--- src/rtl/bus_arb_decoder_pkg.sv ---
// Shared types and constants for the two-master bus arbiter / address decoder.
// Optional feature macro: BUS_DECERR_EN (decode-error pulse output).
package bus_arb_decoder_pkg;

   localparam int unsigned ADDR_W  = 32;
   localparam int unsigned NUM_SLV = 5;
   localparam int unsigned GNT_W   = 2;

   typedef logic [NUM_SLV-1:0] sel_t;

   // One-hot slave selects: bit4 = slave0 ... bit0 = slave4
   localparam sel_t SEL_NONE = 5'b00000;
   localparam sel_t SEL_S0   = 5'b10000;
   localparam sel_t SEL_S1   = 5'b01000;
   localparam sel_t SEL_S2   = 5'b00100;
   localparam sel_t SEL_S3   = 5'b00010;
   localparam sel_t SEL_S4   = 5'b00001;

   // State encoding doubles as the one-hot grant vector
   typedef enum logic [GNT_W-1:0] {
      ST_IDLE = 2'b00,
      ST_GNT0 = 2'b01,
      ST_GNT1 = 2'b10
   } state_e;

   // Request payload of one master
   typedef struct packed {
      logic              req;
      logic [ADDR_W-1:0] addr;
   } mreq_t;

endpackage

--- src/rtl/bus_arb_decoder_if.sv ---
// Master request / grant / slave-select bundle of the bus front end.
interface bus_arb_decoder_if;
   import bus_arb_decoder_pkg::*;

   logic              m0_req;
   logic [ADDR_W-1:0] m0_addr;
   logic              m1_req;
   logic [ADDR_W-1:0] m1_addr;
   logic [GNT_W-1:0]  m_grant;
   sel_t              s_sel;
   sel_t              rd_sel;
   logic              dec_err;

   // Masters drive requests and observe grant/selects
   modport master (
      output m0_req, m0_addr, m1_req, m1_addr,
      input  m_grant, s_sel, rd_sel, dec_err
   );

   // The arbiter/decoder consumes requests and produces grant/selects
   modport slave (
      input  m0_req, m0_addr, m1_req, m1_addr,
      output m_grant, s_sel, rd_sel, dec_err
   );

endinterface

--- src/rtl/bus_arb_decoder_addr_decode.sv ---
// Combinational base/mask address decoder; lowest-numbered slave wins on overlap.
module addr_decode
   import bus_arb_decoder_pkg::*;
#(
   parameter logic [ADDR_W-1:0] S0_BASE = 32'h0000_0000,
   parameter logic [ADDR_W-1:0] S0_MASK = 32'hFFFF_F800,
   parameter logic [ADDR_W-1:0] S1_BASE = 32'h0000_7000,
   parameter logic [ADDR_W-1:0] S1_MASK = 32'hFFFF_FF00,
   parameter logic [ADDR_W-1:0] S2_BASE = 32'h0000_7100,
   parameter logic [ADDR_W-1:0] S2_MASK = 32'hFFFF_FF00,
   parameter logic [ADDR_W-1:0] S3_BASE = 32'h0000_7200,
   parameter logic [ADDR_W-1:0] S3_MASK = 32'hFFFF_FF00,
   parameter logic [ADDR_W-1:0] S4_BASE = 32'h0000_7300,
   parameter logic [ADDR_W-1:0] S4_MASK = 32'hFFFF_FF00
) (
   input  logic [ADDR_W-1:0] addr,
   input  logic              en,
   output sel_t              sel
);

   // Priority match keeps the result one-hot or zero
   always_comb begin
      sel = SEL_NONE;
      if (en) begin
         if      ((addr & S0_MASK) == S0_BASE) sel = SEL_S0;
         else if ((addr & S1_MASK) == S1_BASE) sel = SEL_S1;
         else if ((addr & S2_MASK) == S2_BASE) sel = SEL_S2;
         else if ((addr & S3_MASK) == S3_BASE) sel = SEL_S3;
         else if ((addr & S4_MASK) == S4_BASE) sel = SEL_S4;
      end
   end

endmodule

--- src/rtl/dff_r.sv ---
// Generic W-bit register with asynchronous active-low reset to zero.
module dff_r #(
   parameter int unsigned W = 1
) (
   input  logic         clk,
   input  logic         reset_n,
   input  logic [W-1:0] d,
   output logic [W-1:0] q
);

   logic [W-1:0] q_q;

   // Capture d every edge; clear on reset
   always_ff @(posedge clk or negedge reset_n) begin
      if (!reset_n) q_q <= '0;
      else          q_q <= d;
   end

   assign q = q_q;

endmodule

--- src/rtl/bus_arb_decoder.sv ---
// Two-master fixed-priority arbiter (no preemption) with one-hot slave decode.
// s_sel is the address-phase select; rd_sel is its registered data-phase copy.
// Optional feature macro: BUS_DECERR_EN adds a registered decode-error pulse.
module bus_arb_decoder
   import bus_arb_decoder_pkg::*;
#(
   parameter logic [ADDR_W-1:0] S0_BASE = 32'h0000_0000,
   parameter logic [ADDR_W-1:0] S0_MASK = 32'hFFFF_F800,
   parameter logic [ADDR_W-1:0] S1_BASE = 32'h0000_7000,
   parameter logic [ADDR_W-1:0] S1_MASK = 32'hFFFF_FF00,
   parameter logic [ADDR_W-1:0] S2_BASE = 32'h0000_7100,
   parameter logic [ADDR_W-1:0] S2_MASK = 32'hFFFF_FF00,
   parameter logic [ADDR_W-1:0] S3_BASE = 32'h0000_7200,
   parameter logic [ADDR_W-1:0] S3_MASK = 32'hFFFF_FF00,
   parameter logic [ADDR_W-1:0] S4_BASE = 32'h0000_7300,
   parameter logic [ADDR_W-1:0] S4_MASK = 32'hFFFF_FF00
) (
   input  logic              clk,
   input  logic              reset_n,
   bus_arb_decoder_if.slave  bus
);

   state_e state_q, state_d;
   mreq_t  gnt_req;
   sel_t   s_sel_c;
   sel_t   rd_sel_q;

   // Arbitration state register
   always_ff @(posedge clk or negedge reset_n) begin
      if (!reset_n) state_q <= ST_IDLE;
      else          state_q <= state_d;
   end

   // Next state: m0 priority from idle, tenure held until release, direct handoff
   always_comb begin
      state_d = state_q;
      unique case (state_q)
         ST_IDLE: begin
            if      (bus.m0_req) state_d = ST_GNT0;
            else if (bus.m1_req) state_d = ST_GNT1;
         end
         ST_GNT0: begin
            if (!bus.m0_req) state_d = bus.m1_req ? ST_GNT1 : ST_IDLE;
         end
         ST_GNT1: begin
            if (!bus.m1_req) state_d = bus.m0_req ? ST_GNT0 : ST_IDLE;
         end
         default: state_d = ST_IDLE;
      endcase
   end

   // Select the granted master's request; an ungranted bus decodes nothing
   always_comb begin
      gnt_req = '0;
      unique case (state_q)
         ST_GNT0: gnt_req = '{req: bus.m0_req, addr: bus.m0_addr};
         ST_GNT1: gnt_req = '{req: bus.m1_req, addr: bus.m1_addr};
         default: gnt_req = '0;
      endcase
   end

   addr_decode #(
      .S0_BASE (S0_BASE), .S0_MASK (S0_MASK),
      .S1_BASE (S1_BASE), .S1_MASK (S1_MASK),
      .S2_BASE (S2_BASE), .S2_MASK (S2_MASK),
      .S3_BASE (S3_BASE), .S3_MASK (S3_MASK),
      .S4_BASE (S4_BASE), .S4_MASK (S4_MASK)
   ) u_addr_decode (
      .addr (gnt_req.addr),
      .en   (gnt_req.req),
      .sel  (s_sel_c)
   );

   dff_r #(.W(NUM_SLV)) u_rd_sel (
      .clk     (clk),
      .reset_n (reset_n),
      .d       (s_sel_c),
      .q       (rd_sel_q)
   );

`ifdef BUS_DECERR_EN
   logic dec_err_q, dec_err_d;

   // Flag an active granted request that hit no slave
   always_comb begin
      dec_err_d = gnt_req.req && (s_sel_c == SEL_NONE);
   end

   // One-cycle decode-error pulse register
   always_ff @(posedge clk or negedge reset_n) begin
      if (!reset_n) dec_err_q <= 1'b0;
      else          dec_err_q <= dec_err_d;
   end

   assign bus.dec_err = dec_err_q;
`else
   assign bus.dec_err = 1'b0;
`endif

   assign bus.m_grant = GNT_W'(state_q);
   assign bus.s_sel   = s_sel_c;
   assign bus.rd_sel  = rd_sel_q;

endmodule

--- src/flat_wrapper.sv ---
// flat-port wrapper written by rule: the top's interface ports become plain ports
module bus_arb_decoder_flat import bus_arb_decoder_pkg::*;
#(
   parameter logic [ADDR_W-1:0] S0_BASE = 32'h0000_0000,
   parameter logic [ADDR_W-1:0] S0_MASK = 32'hFFFF_F800,
   parameter logic [ADDR_W-1:0] S1_BASE = 32'h0000_7000,
   parameter logic [ADDR_W-1:0] S1_MASK = 32'hFFFF_FF00,
   parameter logic [ADDR_W-1:0] S2_BASE = 32'h0000_7100,
   parameter logic [ADDR_W-1:0] S2_MASK = 32'hFFFF_FF00,
   parameter logic [ADDR_W-1:0] S3_BASE = 32'h0000_7200,
   parameter logic [ADDR_W-1:0] S3_MASK = 32'hFFFF_FF00,
   parameter logic [ADDR_W-1:0] S4_BASE = 32'h0000_7300,
   parameter logic [ADDR_W-1:0] S4_MASK = 32'hFFFF_FF00
)
  (clk, reset_n, bus_m0_req, bus_m0_addr, bus_m1_req, bus_m1_addr, bus_m_grant, bus_s_sel, bus_rd_sel, bus_dec_err);
  bus_arb_decoder_if bus_i ();
  input  logic clk;
  input  logic reset_n;
  input wire logic [$bits(bus_i.m0_req)-1:0] bus_m0_req;
  input wire logic [$bits(bus_i.m0_addr)-1:0] bus_m0_addr;
  input wire logic [$bits(bus_i.m1_req)-1:0] bus_m1_req;
  input wire logic [$bits(bus_i.m1_addr)-1:0] bus_m1_addr;
  output wire logic [$bits(bus_i.m_grant)-1:0] bus_m_grant;
  output wire logic [$bits(bus_i.s_sel)-1:0] bus_s_sel;
  output wire logic [$bits(bus_i.rd_sel)-1:0] bus_rd_sel;
  output wire logic [$bits(bus_i.dec_err)-1:0] bus_dec_err;
  assign bus_i.m0_req = bus_m0_req;
  assign bus_i.m0_addr = bus_m0_addr;
  assign bus_i.m1_req = bus_m1_req;
  assign bus_i.m1_addr = bus_m1_addr;
  assign bus_m_grant = bus_i.m_grant;
  assign bus_s_sel = bus_i.s_sel;
  assign bus_rd_sel = bus_i.rd_sel;
  assign bus_dec_err = bus_i.dec_err;
  bus_arb_decoder #(.S0_BASE(S0_BASE), .S0_MASK(S0_MASK), .S1_BASE(S1_BASE), .S1_MASK(S1_MASK), .S2_BASE(S2_BASE), .S2_MASK(S2_MASK), .S3_BASE(S3_BASE), .S3_MASK(S3_MASK), .S4_BASE(S4_BASE), .S4_MASK(S4_MASK)) u_core (.clk(clk), .reset_n(reset_n), .bus(bus_i));
endmodule
--- config.mk ---
export PLATFORM = ihp-sg13g2
export DESIGN_NAME = bus_arb_decoder_flat
export DESIGN_NICKNAME = d
export VERILOG_FILES = /design/src/rtl/bus_arb_decoder_pkg.sv /design/src/rtl/bus_arb_decoder_if.sv /design/src/rtl/bus_arb_decoder_addr_decode.sv /design/src/rtl/dff_r.sv /design/src/rtl/bus_arb_decoder.sv /design/src/flat_wrapper.sv
export SDC_FILE = /design/constraint.sdc
export NUM_CORES = 1
export LEC_CHECK = 0
export BUFFER_PORTS_ARGS = -buffer_cell sg13g2_buf_2
export CAP_MARGIN = 10
export CORE_AREA = 20 20 83 86
export CTS_BUF_LIST = sg13g2_buf_8 sg13g2_buf_16
export DETAILED_ROUTE_END_ITERATION = 10
export DIE_AREA = 0 0 103 106
export GPL_TIMING_DRIVEN = 0
export HOLD_SLACK_MARGIN = 0.05
export SETUP_SLACK_MARGIN = 0.02
export SLEW_MARGIN = 20
export SYNTH_ARGS = -nofsm -noshare
export SYNTH_HDL_FRONTEND = slang
export SYNTH_SLANG_ARGS = --single-unit
export TNS_END_PERCENT = 20
--- constraint.sdc ---
create_clock -name clk -period 0.9 [get_ports clk]
set_input_delay 0.09 -clock clk [delete_from_list [all_inputs] [get_ports clk]]
set_output_delay 0.09 -clock clk [all_outputs]
set_load 0.05 [all_outputs]
# [Word-level counts from Yosys, hierarchy flattened]
# Cells that the tools add are included.
[classes] eq_ne=9 reduce_logical=3 n_mux=14
[op_table] operator="$eq A24 B7 Y1 const B" n=4
[op_table] operator="$pmux W33 S2" n=1
[op_table] operator="$logic_not A32 Y1" n=1
[op_table] operator="$mux W2" n=6
[op_table] operator="$mux W5" n=2
[op_table] operator="$pmux W2 S3" n=1
[op_table] operator="$mux W4" n=1
[op_table] operator="$ne A2 B2 Y1 const B" n=2
[op_table] operator="$mux W3" n=1
[op_table] operator="$ne A3 B3 Y1 const B" n=1
[op_table] operator="$reduce_and A3 Y1" n=1
[op_table] operator="$eq A2 B1 Y1 const B" n=1
[op_table] operator="$eq A2 B2 Y1 const B" n=1
[op_table] operator="$logic_not A2 Y1" n=1
[op_table] operator="$mux W1" n=2
[word_totals] ff_bits=7 in_bits=68

# [Depth between registers and ports, before layout]
# Gate-level depths: netlist (run 1).
[logic_depth] ltp_word=9 depth_mapped=4 mapped_depth_nobuf=4

# [Hierarchy]
# A second synthesis (run 1) with hierarchy kept.
[unflattened] hier_cells=144 hier_area_um2=1767.2
[modules_own_cells] module="bus_arb_decoder" instances=1 area_each_um2=1317.3 cells_each=120
[modules_own_cells] module="dff_r" instances=1 area_each_um2=244.9 cells_each=5
[modules_own_cells] module="addr_decode" instances=1 area_each_um2=205.0 cells_each=19

# [Worst setup path after synthesis (run 1)]
# Ideal clock, no wire load.
[synth_timing] kind="register to register" from="reg u_core.state_q[1], in the netlist u_core.bus.m_grant[1]" to="reg u_core.u_rd_sel.q_q[0], in the netlist u_core.u_rd_sel.q[0]" path_buffers=0 synth_period_minus_slack_ps=1366 arrival_ps=1183 slack_ps=-466 stages_incl_launch_ff=5 setup_ps=183 cell_sequence="dfrbpq_1 > nor2b_2 > a22oi_1 > a221oi_1 > and4_1"
[synth_via] elab_chain_len=9 word_cells_on_any_way=14 classes_between="6 x eq/ne; 7 x mux; 1 x reduce/logical"
[synth_lines] item="from (decl)" line_no="bus_arb_decoder.sv:23" rtl="state_e state_q, state_d;"
[synth_lines] item="from (signal assigned)" line_no="bus_arb_decoder.sv:31" rtl="else state_q <= state_d;"
[synth_lines] item="$eq A2 B2 Y1 / $eq A2 B1 Y1 (equally long branches)" line_no="bus_arb_decoder.sv:55" rtl="unique case (state_q)"
[synth_lines] item="$pmux W33 S2 (*)" line_no="bus_arb_decoder.sv:55"
[synth_lines] item="$eq A24 B7 Y1" line_no="bus_arb_decoder_addr_decode.sv:29" rtl="else if ((addr & S4_MASK) == S4_BASE) sel = SEL_S4;"
[synth_lines] item="$mux W1" line_no="bus_arb_decoder_addr_decode.sv:29"
[synth_lines] item="$mux W2" line_no="bus_arb_decoder_addr_decode.sv:28" rtl="else if ((addr & S3_MASK) == S3_BASE) sel = SEL_S3;"
[synth_lines] item="$mux W3" line_no="bus_arb_decoder_addr_decode.sv:27" rtl="else if ((addr & S2_MASK) == S2_BASE) sel = SEL_S2;"
[synth_lines] item="$mux W4" line_no="bus_arb_decoder_addr_decode.sv:26" rtl="else if ((addr & S1_MASK) == S1_BASE) sel = SEL_S1;"
[synth_lines] item="$mux W5" line_no="bus_arb_decoder_addr_decode.sv:25" rtl="if ((addr & S0_MASK) == S0_BASE) sel = SEL_S0;"
[synth_lines] item="$mux W5 (*)" line_no="bus_arb_decoder_addr_decode.sv:24" rtl="if (en) begin"
[synth_lines] item="named net bus_s_sel[0]" line_no="flat_wrapper.sv:24" rtl="output wire logic [$bits(bus_i.s_sel)-1:0] bus_s_sel;"
[synth_lines] item="to (signal assigned)" line_no="dff_r.sv:15" rtl="if (!reset_n) q_q <= '0;"
[synth_lines] item="to (signal assigned)" line_no="dff_r.sv:16" rtl="else q_q <= d;"
[synth_lines] item="to (decl)" line_no="dff_r.sv:11" rtl="logic [W-1:0] q_q;"
# Mark *: on every way through the listed nets, which the timed path passes. The rest lies on a longest branch.
# A chain may end at the register's enable or synchronous reset.

# [Worst setup path in the final report (run 1)]
[layout_timing] from="reg u_core.state_q[0], in the netlist u_core.bus.m_grant[0]" to="out bus_s_sel[1]"
[layout_via] elab_chain_len=8 word_cells_on_any_way=12 classes_between="5 x eq/ne; 6 x mux; 1 x reduce/logical"
[layout_lines] item="$eq A2 B2 Y1 / $eq A2 B1 Y1 (equally long branches)" line_no="bus_arb_decoder.sv:55"
[layout_lines] item="$pmux W33 S2 (*)" line_no="bus_arb_decoder.sv:55"
[layout_lines] item="$eq A24 B7 Y1" line_no="bus_arb_decoder_addr_decode.sv:28"
[layout_lines] item="$mux W2" line_no="bus_arb_decoder_addr_decode.sv:28"
[layout_lines] item="$mux W3" line_no="bus_arb_decoder_addr_decode.sv:27"
[layout_lines] item="$mux W4" line_no="bus_arb_decoder_addr_decode.sv:26"
[layout_lines] item="$mux W5" line_no="bus_arb_decoder_addr_decode.sv:25"
[layout_lines] item="$mux W5 (*)" line_no="bus_arb_decoder_addr_decode.sv:24"
[layout_lines] item="to (decl)" line_no="flat_wrapper.sv:24"
# Mark *: on every way between the ends. The rest lies on a longest branch, timed or not.

==> metrics.txt, run 1 <==
sequential area share after synthesis=41.9%; GRT Total Usage=4.84%; share of cells above drive strength 1=58.8%; cell taking the most area after synthesis=dfrbpq_1; vias per inst=5.19; Clock Root Buffer=buf_8; Yosys top cell area share=41.9%; net count after synthesis=120; initial core utilization=21.7%; row count=16; VDD IR max=1.74 mV; complex-gate fraction of the synthesized area=11.9%; synth unique cells=20; Final ANT Viol Nets=0; max-fanout violation count=0; status=finished with violations; Setup Skew=0.00155 ns; yosys warns=1; largest net degree at the start of global routing=9; CTS Hold Bufs=0; Fin. Hold Viols=0; Post-Syn Area=818 um^2; DRC=0; DIE AREA=10900 um^2; XOR/XNOR Fraction of Synth Area=0%; CP arrival=1.15 ns; worst-skew pair later-pin latency=0.12 ns; Simple-Gate Fraction of Synth Area=43.7%; Die X=103 um; n_diodes=0; Worst setup SP type=register; Sink Count=7; commonest cells in the synthesized netlist=dfrbpq_1, a22oi_1, nor4_1; P_sw=0.179 mW; first-pass detailed-route iteration total=4; total gr overflow=0; post-layout util=43.8%; final net count=200; WP data required=0.81 ns; failing checks=negative setup slack; Tmin final=1.24 ns; filler instances=245; CTS tree=built; clock buffer depth=2; Tot Pwr=0.965 mW; Core Area=3770 um^2; max-capacitance violation count=0; Gate power share=19.6%; Port Buffers=63; ys flop type=dfrbpq_1; final-report setup violation count=10; Layout area overhead=102%; headroom to the max-slew limit=92.3%; vias in the first global route=753; via count=680; Finished Layout Cells=131; Sw Share=18.6%; Achievable Freq=804 MHz; Mapped Avg Cell Area=15.7 um^2; Cell Int Power=0.785 mW; top-level I/O count=81; Seq pwr share=45.3%; Post-Syn Instances=52; PwrDens=583 nW/um^2; actual slew at the worst max-slew pin=0.192 ns; Iter 0 DRT Violations=18; largest cells by area after synthesis=dfrbpq_1, nor4_1, a22oi_1; RD Place Congestion=0.624; post-synthesis mux area share=0%; Max Transition Viols Final=0; Setup crit end kind=primary output; part of the power in the clock network=35.1%; RSZ-0062 raised after global routing=true; CTS buffer count=3; WL per Instance=28.0 um; Period Utilization, post-route=138%; number of synthesized register bits=7; critical setup path kind=register to primary output; global-route wire length before repair=5.48 mm; worst min path class=input port to register; Tapcells=0; Die Y=106 um; H-tree depth=1; Placed Cells=116; Final Worst Setup Slack=-0.344 ns; clock-pin slew on the worst setup and hold paths=0.02 ns; Post-Route WL=3.67 mm; initial antenna violation count=0; critical path peak fanout=8; largest family of logic cells by synthesized area=simple AND/OR/NAND/NOR gates; Leak Pwr=145 nW; dpl hpwl=3.19 mm; most common cell in the synthesized netlist=dfrbpq_1
[routing by layer]
metal,vias to the layer above,wire length (um),global-route usage (%)
Metal1,367,-,-
Metal2,311,1890,11.8
Metal3,2,1770,8.06
Metal4,0,4,0
Metal5,-,0,0
[flip-flops by register name, summed over array words and instances, names as in the netlist]
name and cells:
u_core.u_rd_sel.q 5, u_core.bus.m_grant 2
[cell usage in the layout, fill, tap and decap left out]
cell and count:
nor2b_1 4, nor4_1 6, buf_1 11, nor3_1 2, tielo 1, buf_2 59, o21ai_1 2, dfrbpq_2 2
or3_1 2, buf_8 9, a22oi_1 6, or2_1 2, and3_2 1, nor2b_2 2, inv_1 2, nand3_1 2
and2_1 2, and4_2 4, dfrbpq_1 5, nand4_1 2, nand3b_1 2, nor2_1 2, a221oi_1 1
[final timing paths]
path | startpoint | end | slack, ns | depth (start not counted)
worst min-delay path | bus_m0_req | u_core.bus.m_grant[0] | 0.13 | 2
worst max-delay path | u_core.bus.m_grant[0] | bus_s_sel[1] | -0.34 | 7
min in group asynchronous | reset_n | u_core.bus.m_grant[0] | 0.22 | 1
worst max register to register | u_core.bus.m_grant[1] | u_core.u_rd_sel.q[2] | -0.22 | 6
max in group asynchronous | reset_n | u_core.u_rd_sel.q[3] | 0.66 | 1
worst min register to register | u_core.bus.m_grant[1] | u_core.bus.m_grant[0] | 0.36 | 2
[worst max-delay path, cell delays in order (launching register included)]
cell,delay [ns]
dfrbpq_2,0.19
buf_1,0.08
nor2b_2,0.04
buf_8,0.09
a22oi_1,0.17
nor2b_1,0.15
and4_2,0.21
buf_8,0.10
[per-stage QoR]
step	setup TNS (ns)	hold slack, ns	worst slack (ns)	cell area [um^2]
after floorplan	-2.63	0.175	-0.305	829
after global placement	-2.60	0.257	-0.331	1400
after detailed placement	-2.97	0.257	-0.376	1410
after CTS	-2.49	0.129	-0.350	1600
after global routing	-3.29	0.132	-0.442	1650
final	-2.36	0.132	-0.344	1650
[layout make-up]
cell class	instances	area [um^2]	area share, %
Buffer	1	7.26	0.439
Multi-Input combinational cell	42	463	28.0
Clock inverter	1	5.44	0.329
Sequential cell	7	347	20.9
Tie cell	1	7.26	0.439
Clock buffer	3	70.8	4.28
Timing Repair Buffer	75	749	45.3
Inverter	1	5.44	0.329
[power groups by stage]
| stage | combinational [mW] | clock [mW] | sequential, mW |
|---|---|---|---|
| 2_1_floorplan | 0.0550 | 0 | 0.454 |
| 3_3_place_gp | 0.161 | 0 | 0.440 |
| 3_5_place_dp | 0.168 | 0 | 0.441 |
| 4_1_cts | 0.180 | 0.339 | 0.438 |
| 5_1_grt | 0.207 | 0.363 | 0.437 |
| 6_report | 0.189 | 0.338 | 0.437 |
[cell families (layout without fill, tap and decap cells)]
logic type             Yosys count  in the layout
DFF                              7              7
AOI/OAI and AO/OA                9              9
other                            1              1
buffers and inverters            2             81
and+or+nand+nor                 33             33
[timing repair]
item,4_1_cts,5_1_grt
gates resized for setup,13,0
setup buffers,4,7
cloned,0,0
pin swaps,10,3
endpoints found under the setup margin,10,10
Power figures use the tool's default switching activity.
==> run 2: changes to the inputs <==
--- a/config.mk
+++ b/config.mk
@@ -7,10 +7,10 @@
 export LEC_CHECK = 0
 export BUFFER_PORTS_ARGS = -buffer_cell sg13g2_buf_2
 export CAP_MARGIN = 10
-export CORE_AREA = 20 20 83 86
+export CORE_AREA = 18 18 81 84
 export CTS_BUF_LIST = sg13g2_buf_8 sg13g2_buf_16
 export DETAILED_ROUTE_END_ITERATION = 10
-export DIE_AREA = 0 0 103 106
+export DIE_AREA = 0 0 99 102
 export GPL_TIMING_DRIVEN = 0
 export HOLD_SLACK_MARGIN = 0.05
 export SETUP_SLACK_MARGIN = 0.02
==> metrics.txt, run 2 (synthesis results as in run 1) <==
top-level I/O count=81 (unchanged); RD Place Congestion=0.631 (was 0.624); Core Area=4010 um^2 (was 3770 um^2); initial antenna violation count=0 (unchanged); critical path peak fanout=7 (was 8); Achievable Freq=799 MHz (was 804 MHz); status=finished with violations (unchanged); initial core utilization=20.4% (was 21.7%); Place WS=-0.408 ns (was -0.376 ns); max-fanout violation count=0 (unchanged); Post-Route WL=3.37 mm (was 3.67 mm); Iter 0 DRT Violations=17 (was 18); total gr overflow=0 (unchanged); Sink Count=7 (unchanged); CTS buffer count=3 (unchanged); max-capacitance violation count=0 (unchanged); CP dominant cell by count=buf_8 (unchanged); failing checks=negative setup slack (unchanged); part of the power in the clock network=34.9% (was 35.1%); reg2reg setup slack=-0.22 ns (about the same); Die Y=102 um (was 106 um); max reg flops=5 (unchanged); CP cell instances=nor2b_2 -> buf_8 -> nand3b_1 -> a22oi_1 -> and4_2 -> buf_8 (was buf_1 -> nor2b_2 -> buf_8 -> a22oi_1 -> nor2b_1 -> and4_2 -> buf_8); Worst setup SP type=register (unchanged); global-route wire length before repair=5.16 mm (was 5.48 mm); worst min path class=input port to register (unchanged); Layout area overhead=103% (was 102%); first-pass detailed-route iteration total=4 (unchanged); Clock Root Buffer=buf_8 (unchanged); row count=17 (was 16); Max Transition Viols Final=0 (unchanged); final-report setup violation count=10 (unchanged); CP arrival=1.16 ns (was 1.15 ns); headroom to the max-slew limit=91.7% (was 92.3%); Cell Int Power=0.787 mW (was 0.785 mW); Slowest-stage cell, CP=and4_2 (unchanged); WP data required=0.81 ns (about the same); worst-skew pair later-pin latency=0.12 ns (about the same); Tmin final=1.25 ns (was 1.24 ns); P_sw=0.173 mW (was 0.179 mW); Seq pwr share=45.4% (was 45.3%); CTS tree=built (unchanged); Final Worst Setup Slack=-0.352 ns (was -0.344 ns); crit-path max cell delay=0.26 ns (was 0.21 ns); fin area=1660 um^2 (was 1650 um^2); GRT Total Usage=4.91% (was 4.84%); post-layout util=41.5% (was 43.8%); vias per inst=5.02 (was 5.19); CTS Hold Bufs=0 (unchanged); actual slew at the worst max-slew pin=0.207 ns (was 0.192 ns); RSZ-0062 raised after global routing=true (unchanged); setup TNS=-2.42 ns (was -2.36 ns); Period Utilization, post-route=139% (was 138%); Sw Share=18.0% (was 18.6%); crit path to=bus_s_sel[1] (unchanged); Leak Pwr=158 nW (was 145 nW); Port Buffers=63 (unchanged); reg2reg end=u_core.u_rd_sel.q[3] (was u_core.u_rd_sel.q[2]); most frequent cells in the layout=buf_2, buf_1, buf_8, nor4_1, a22oi_1 (unchanged); most common cell after layout, fill and taps aside=buf_2 (unchanged); PwrDens=577 nW/um^2 (was 583 nW/um^2); VDD IR max=1.11 mV (was 1.74 mV); n_diodes=0 (unchanged); clock buffer depth=2 (unchanged); dpl cell area=1410 um^2 (unchanged); share of cells above drive strength 1=59.1% (was 58.8%); Setup Skew=0.000249 ns (was 0.00155 ns); Final ANT Viol Nets=0 (unchanged); dpl hpwl=2.93 mm (was 3.19 mm); Reg2Reg Depth=6 (unchanged); Fin. Hold Viols=0 (unchanged); Tapcells=0 (unchanged); WL per Instance=25.5 um (was 28.0 um); critical setup path kind=register to primary output (unchanged); largest net degree at the start of global routing=9 (unchanged); via count=662 (was 680); H-tree depth=1 (unchanged); vias in the first global route=746 (was 753); Die X=99 um (was 103 um); final net count=201 (was 200); worst r2r src=u_core.bus.m_grant[1] (unchanged); Gate power share=19.8% (was 19.6%); Setup crit end kind=primary output (unchanged); crit path from=u_core.bus.m_grant[1] (was u_core.bus.m_grant[0]); DRC=0 (unchanged); DIE AREA=10100 um^2 (was 10900 um^2); clock-pin slew on the worst setup and hold paths=0.02 ns (about the same); filler instances=270 (was 245)
## run 2: area by class of cell
class | count | area, um^2 | share of cell area [%]
Timing Repair Buffer | 76 | 758 | 45.6
Multi-Input combinational cell | 42 | 463 | 27.8
Sequential cell | 7 | 347 | 20.8
Clock buffer | 3 | 70.8 | 4.25
Buffer | 1 | 7.26 | 0.436
Tie cell | 1 | 7.26 | 0.436
Clock inverter | 1 | 5.44 | 0.327
Inverter | 1 | 5.44 | 0.327
## run 2: worst max-delay path: cells and delay by family (launching register included)
kind / cells / cell delay (ns)
AO/OA/AOI/OAI: 1 / 0.20
buffers and inverters: 2 / 0.19
flip-flops: 1 / 0.18
AND/OR/NAND/NOR: 3 / 0.46
## run 2: what timing repair did
item                       in CTS  in global routing
setup buffers                   9                  3
pin swaps                       9                  5
setup endpoints to repair      10                 10
gates resized for setup        13                  1
## run 2: how the worst min path moves through the flow
stage	start	endpoint	depth (start not counted)
4_1_cts	bus_m0_req	u_core.bus.m_grant[0]	2
2_1_floorplan	bus_m1_req	u_core.bus.m_grant[1]	2
5_1_grt	bus_m0_req	u_core.bus.m_grant[0]	2
3_3_place_gp	bus_m0_req	u_core.bus.m_grant[0]	2
3_5_place_dp	bus_m0_req	u_core.bus.m_grant[0]	2
6_report	bus_m0_req	u_core.bus.m_grant[0]	2
## run 2: routing by layer
layer   share of wire (%)  global-route usage, %  routed length [um]
Metal5                  0                      0                   0
Metal4                1.3                      0                  43
Metal3                 55                   9.25                1860
Metal2                 44                   10.4                1470
## run 2: power by group through the flow
stage                     combinational [mW]  clock (mW)  sequential (mW)
after floorplan                       0.0550           0            0.454
after global placement                 0.158           0            0.441
after detailed placement               0.163           0            0.441
after CTS                              0.183       0.341            0.436
after global routing                   0.205       0.364            0.436
final                                  0.190       0.335            0.436
## run 2: through the flow
| stage | hold WS (ns) | power [mW] | instances |
|---|---|---|---|
| 2_1_floorplan | 0.175 | 0.509 | 52 |
| 3_3_place_gp | 0.258 | 0.599 | 115 |
| 6_report | 0.135 | 0.960 | 132 |
| 4_1_cts | 0.132 | 0.960 | 129 |
| 3_5_place_dp | 0.260 | 0.605 | 116 |
| 5_1_grt | 0.141 | 1.01 | 132 |
==> run 3: changes to the inputs <==
--- a/config.mk
+++ b/config.mk
@@ -5,7 +5,7 @@
 export SDC_FILE = /design/constraint.sdc
 export NUM_CORES = 1
 export LEC_CHECK = 0
-export BUFFER_PORTS_ARGS = -buffer_cell sg13g2_buf_2
+export BUFFER_PORTS_ARGS = -buffer_cell sg13g2_buf_1
 export CAP_MARGIN = 10
 export CORE_AREA = 18 18 81 84
 export CTS_BUF_LIST = sg13g2_buf_8 sg13g2_buf_16
==> constraint.sdc (replaced) <==
create_clock -name clk -period 1.5 [get_ports clk]
set_input_delay 0.15 -clock clk [delete_from_list [all_inputs] [get_ports clk]]
set_output_delay 0.15 -clock clk [all_outputs]
set_load 0.05 [all_outputs]
==> metrics.txt, run 3 (synthesis results as in run 1) <==
Leak Pwr=166 nW (was 158 nW); max-fanout violation count=0 (unchanged); total gr overflow=0 (unchanged); post-layout util=35.4% (was 41.5%); worst-skew pair later-pin latency=0.12 ns (about the same); vias per inst=5.30 (was 5.02); first-pass detailed-route iteration total=4 (unchanged); row count=17 (unchanged); RSZ-0062 raised after global routing=false (was true); filler instances=283 (was 270); Tmin final=1.33 ns; max-capacitance violation count=0 (unchanged); DRC=0 (unchanged); vias in the first global route=706 (was 746); critical setup path kind=register to primary output (unchanged); Seq pwr share=48.1% (was 45.4%); Sw Share=17.8% (was 18.0%); DIE AREA=10100 um^2 (unchanged); Port Buffers=63 (unchanged); Gate power share=15.9% (was 19.8%); Fin. Hold Viols=0 (unchanged); clock-pin slew on the worst setup and hold paths=0.02 ns (about the same); n_diodes=0 (unchanged); Final ANT Viol Nets=0 (unchanged); Die X=99 um (unchanged); critical path peak fanout=8 (was 7); max reg flops=5 (unchanged); via count=652 (was 662); dpl hpwl=2.98 mm (was 2.93 mm); Clock Root Buffer=buf_8 (unchanged); Sink Count=7 (unchanged); worst min path class=input port to register (unchanged); WL per Instance=25.7 um (was 25.5 um); Iter 0 DRT Violations=21 (was 17); headroom to the max-slew limit=91.0% (was 91.7%); initial core utilization=20.4% (unchanged); WP data required=1.35 ns (was 0.81 ns); most common cell after layout, fill and taps aside=buf_1 (was buf_2); CTS tree=built (unchanged); setup TNS=0 ns (was -2.42 ns); Period Utilization, post-route=88.4%; largest net degree at the start of global routing=9 (unchanged); Core Area=4010 um^2 (unchanged); top-level I/O count=81 (unchanged); Post-Route WL=3.17 mm (was 3.37 mm); Setup crit end kind=primary output (unchanged); initial antenna violation count=0 (unchanged); CP arrival=1.18 ns (was 1.16 ns); Cell Int Power=0.449 mW (was 0.787 mW); clock buffer depth=2 (unchanged); status=completed (was finished with violations); P_sw=0.0971 mW (was 0.173 mW); CTS buffer count=3 (unchanged); Die Y=102 um (unchanged); final-report setup violation count=0 (was 10); most frequent cells in the layout=buf_1, nor4_1, a22oi_1, dfrbpq_1 (was buf_2, buf_1, buf_8, nor4_1, a22oi_1); part of the power in the clock network=36.0% (was 34.9%); GRT Total Usage=4.37% (was 4.91%); PwrDens=385 nW/um^2 (was 577 nW/um^2); Finished Layout Cells=123 (was 132); actual slew at the worst max-slew pin=0.225 ns (was 0.207 ns); RD Place Congestion=0.625 (was 0.631); Worst setup SP type=register (unchanged); Setup Skew=0.000121 ns (was 0.000249 ns); share of cells above drive strength 1=11.4% (was 59.1%); H-tree depth=1 (unchanged); Layout area overhead=73.4% (was 103%); Max Transition Viols Final=0 (unchanged); VDD IR max=2.11 mV (was 1.11 mV); Achievable Freq=754 MHz; final net count=192 (was 201); global-route wire length before repair=4.74 mm (was 5.16 mm); Placed Cells=116 (unchanged); CTS Hold Bufs=0 (unchanged); Tapcells=0 (unchanged)
[run 3: changes by cell type in the layout (fill, tap and decap cells not counted)]
cell,delta
buf_2,-57
buf_1,+50
buf_8,-6
and4_1,+4
and4_2,-4
buf_4,+4
and3_1,+1
and3_2,-1
[run 3: area by class of cell]
type | instances | area [um^2] | share of cell area (%)
timing repair buffer | 67 | 521 | 36.7
buffer | 1 | 7.26 | 0.512
clock buffer | 3 | 70.8 | 4.99
multi-input combinational | 42 | 455 | 32.1
tie | 1 | 7.26 | 0.512
sequential | 7 | 347 | 24.4
clock inverter | 1 | 5.44 | 0.384
inverter | 1 | 5.44 | 0.384
[run 3: worst paths after layout]
kind                                            start                     to  slack, ns  cells after the start
worst max-delay path            u_core.bus.m_grant[1]           bus_s_sel[3]       0.17                      6
worst min-delay path                       bus_m0_req  u_core.bus.m_grant[0]       0.20                      2
worst max register to register  u_core.bus.m_grant[0]   u_core.u_rd_sel.q[0]       0.39                      6
worst min register to register  u_core.bus.m_grant[1]  u_core.bus.m_grant[0]       0.36                      2
max in group asynchronous                     reset_n   u_core.u_rd_sel.q[0]       1.14                      1
min in group asynchronous                     reset_n  u_core.bus.m_grant[1]       0.34                      1
[run 3: layer usage]
layer	up-vias	routed length, um	global-route usage (%)
Metal5	-	0	0
Metal4	0	13	0
Metal3	4	1720	7.99
Metal2	298	1430	9.59
Metal1	350	-	-
[run 3: through the flow]
step                      instance area, um^2  total power, mW  hold slack (ns)  worst slack, ns
after global placement                   1280            0.343            0.324            0.141
after global routing                     1420            0.569            0.210           0.0227
after CTS                                1380            0.547            0.202           0.0484
after detailed placement                 1280            0.348            0.327           0.0237
final                                    1420            0.547            0.203            0.175
after floorplan                           818            0.303            0.235            0.134
[run 3: timing repair]
action | 4_1_cts | 5_1_grt
pin swaps | 0 | 4
gates resized for setup | 5 | 7
setup buffers | 1 | 2
endpoints found under the setup margin | 5 | 5
[run 3: critical path, cell delays in order (launching register included)]
cell      delay, ns
dfrbpq_2       0.20
nor2b_2        0.12
buf_4          0.12
nand3b_1       0.10
a22oi_1        0.16
and4_1         0.20
buf_2          0.15
[run 3: power by group through the flow]
stage	logic, mW	clock network (mW)	registers (mW)
final	0.0870	0.197	0.263
after global routing	0.0959	0.210	0.263
after CTS	0.0857	0.200	0.261
after detailed placement	0.0843	0	0.263
after global placement	0.0797	0	0.263
after floorplan	0.0328	0	0.271
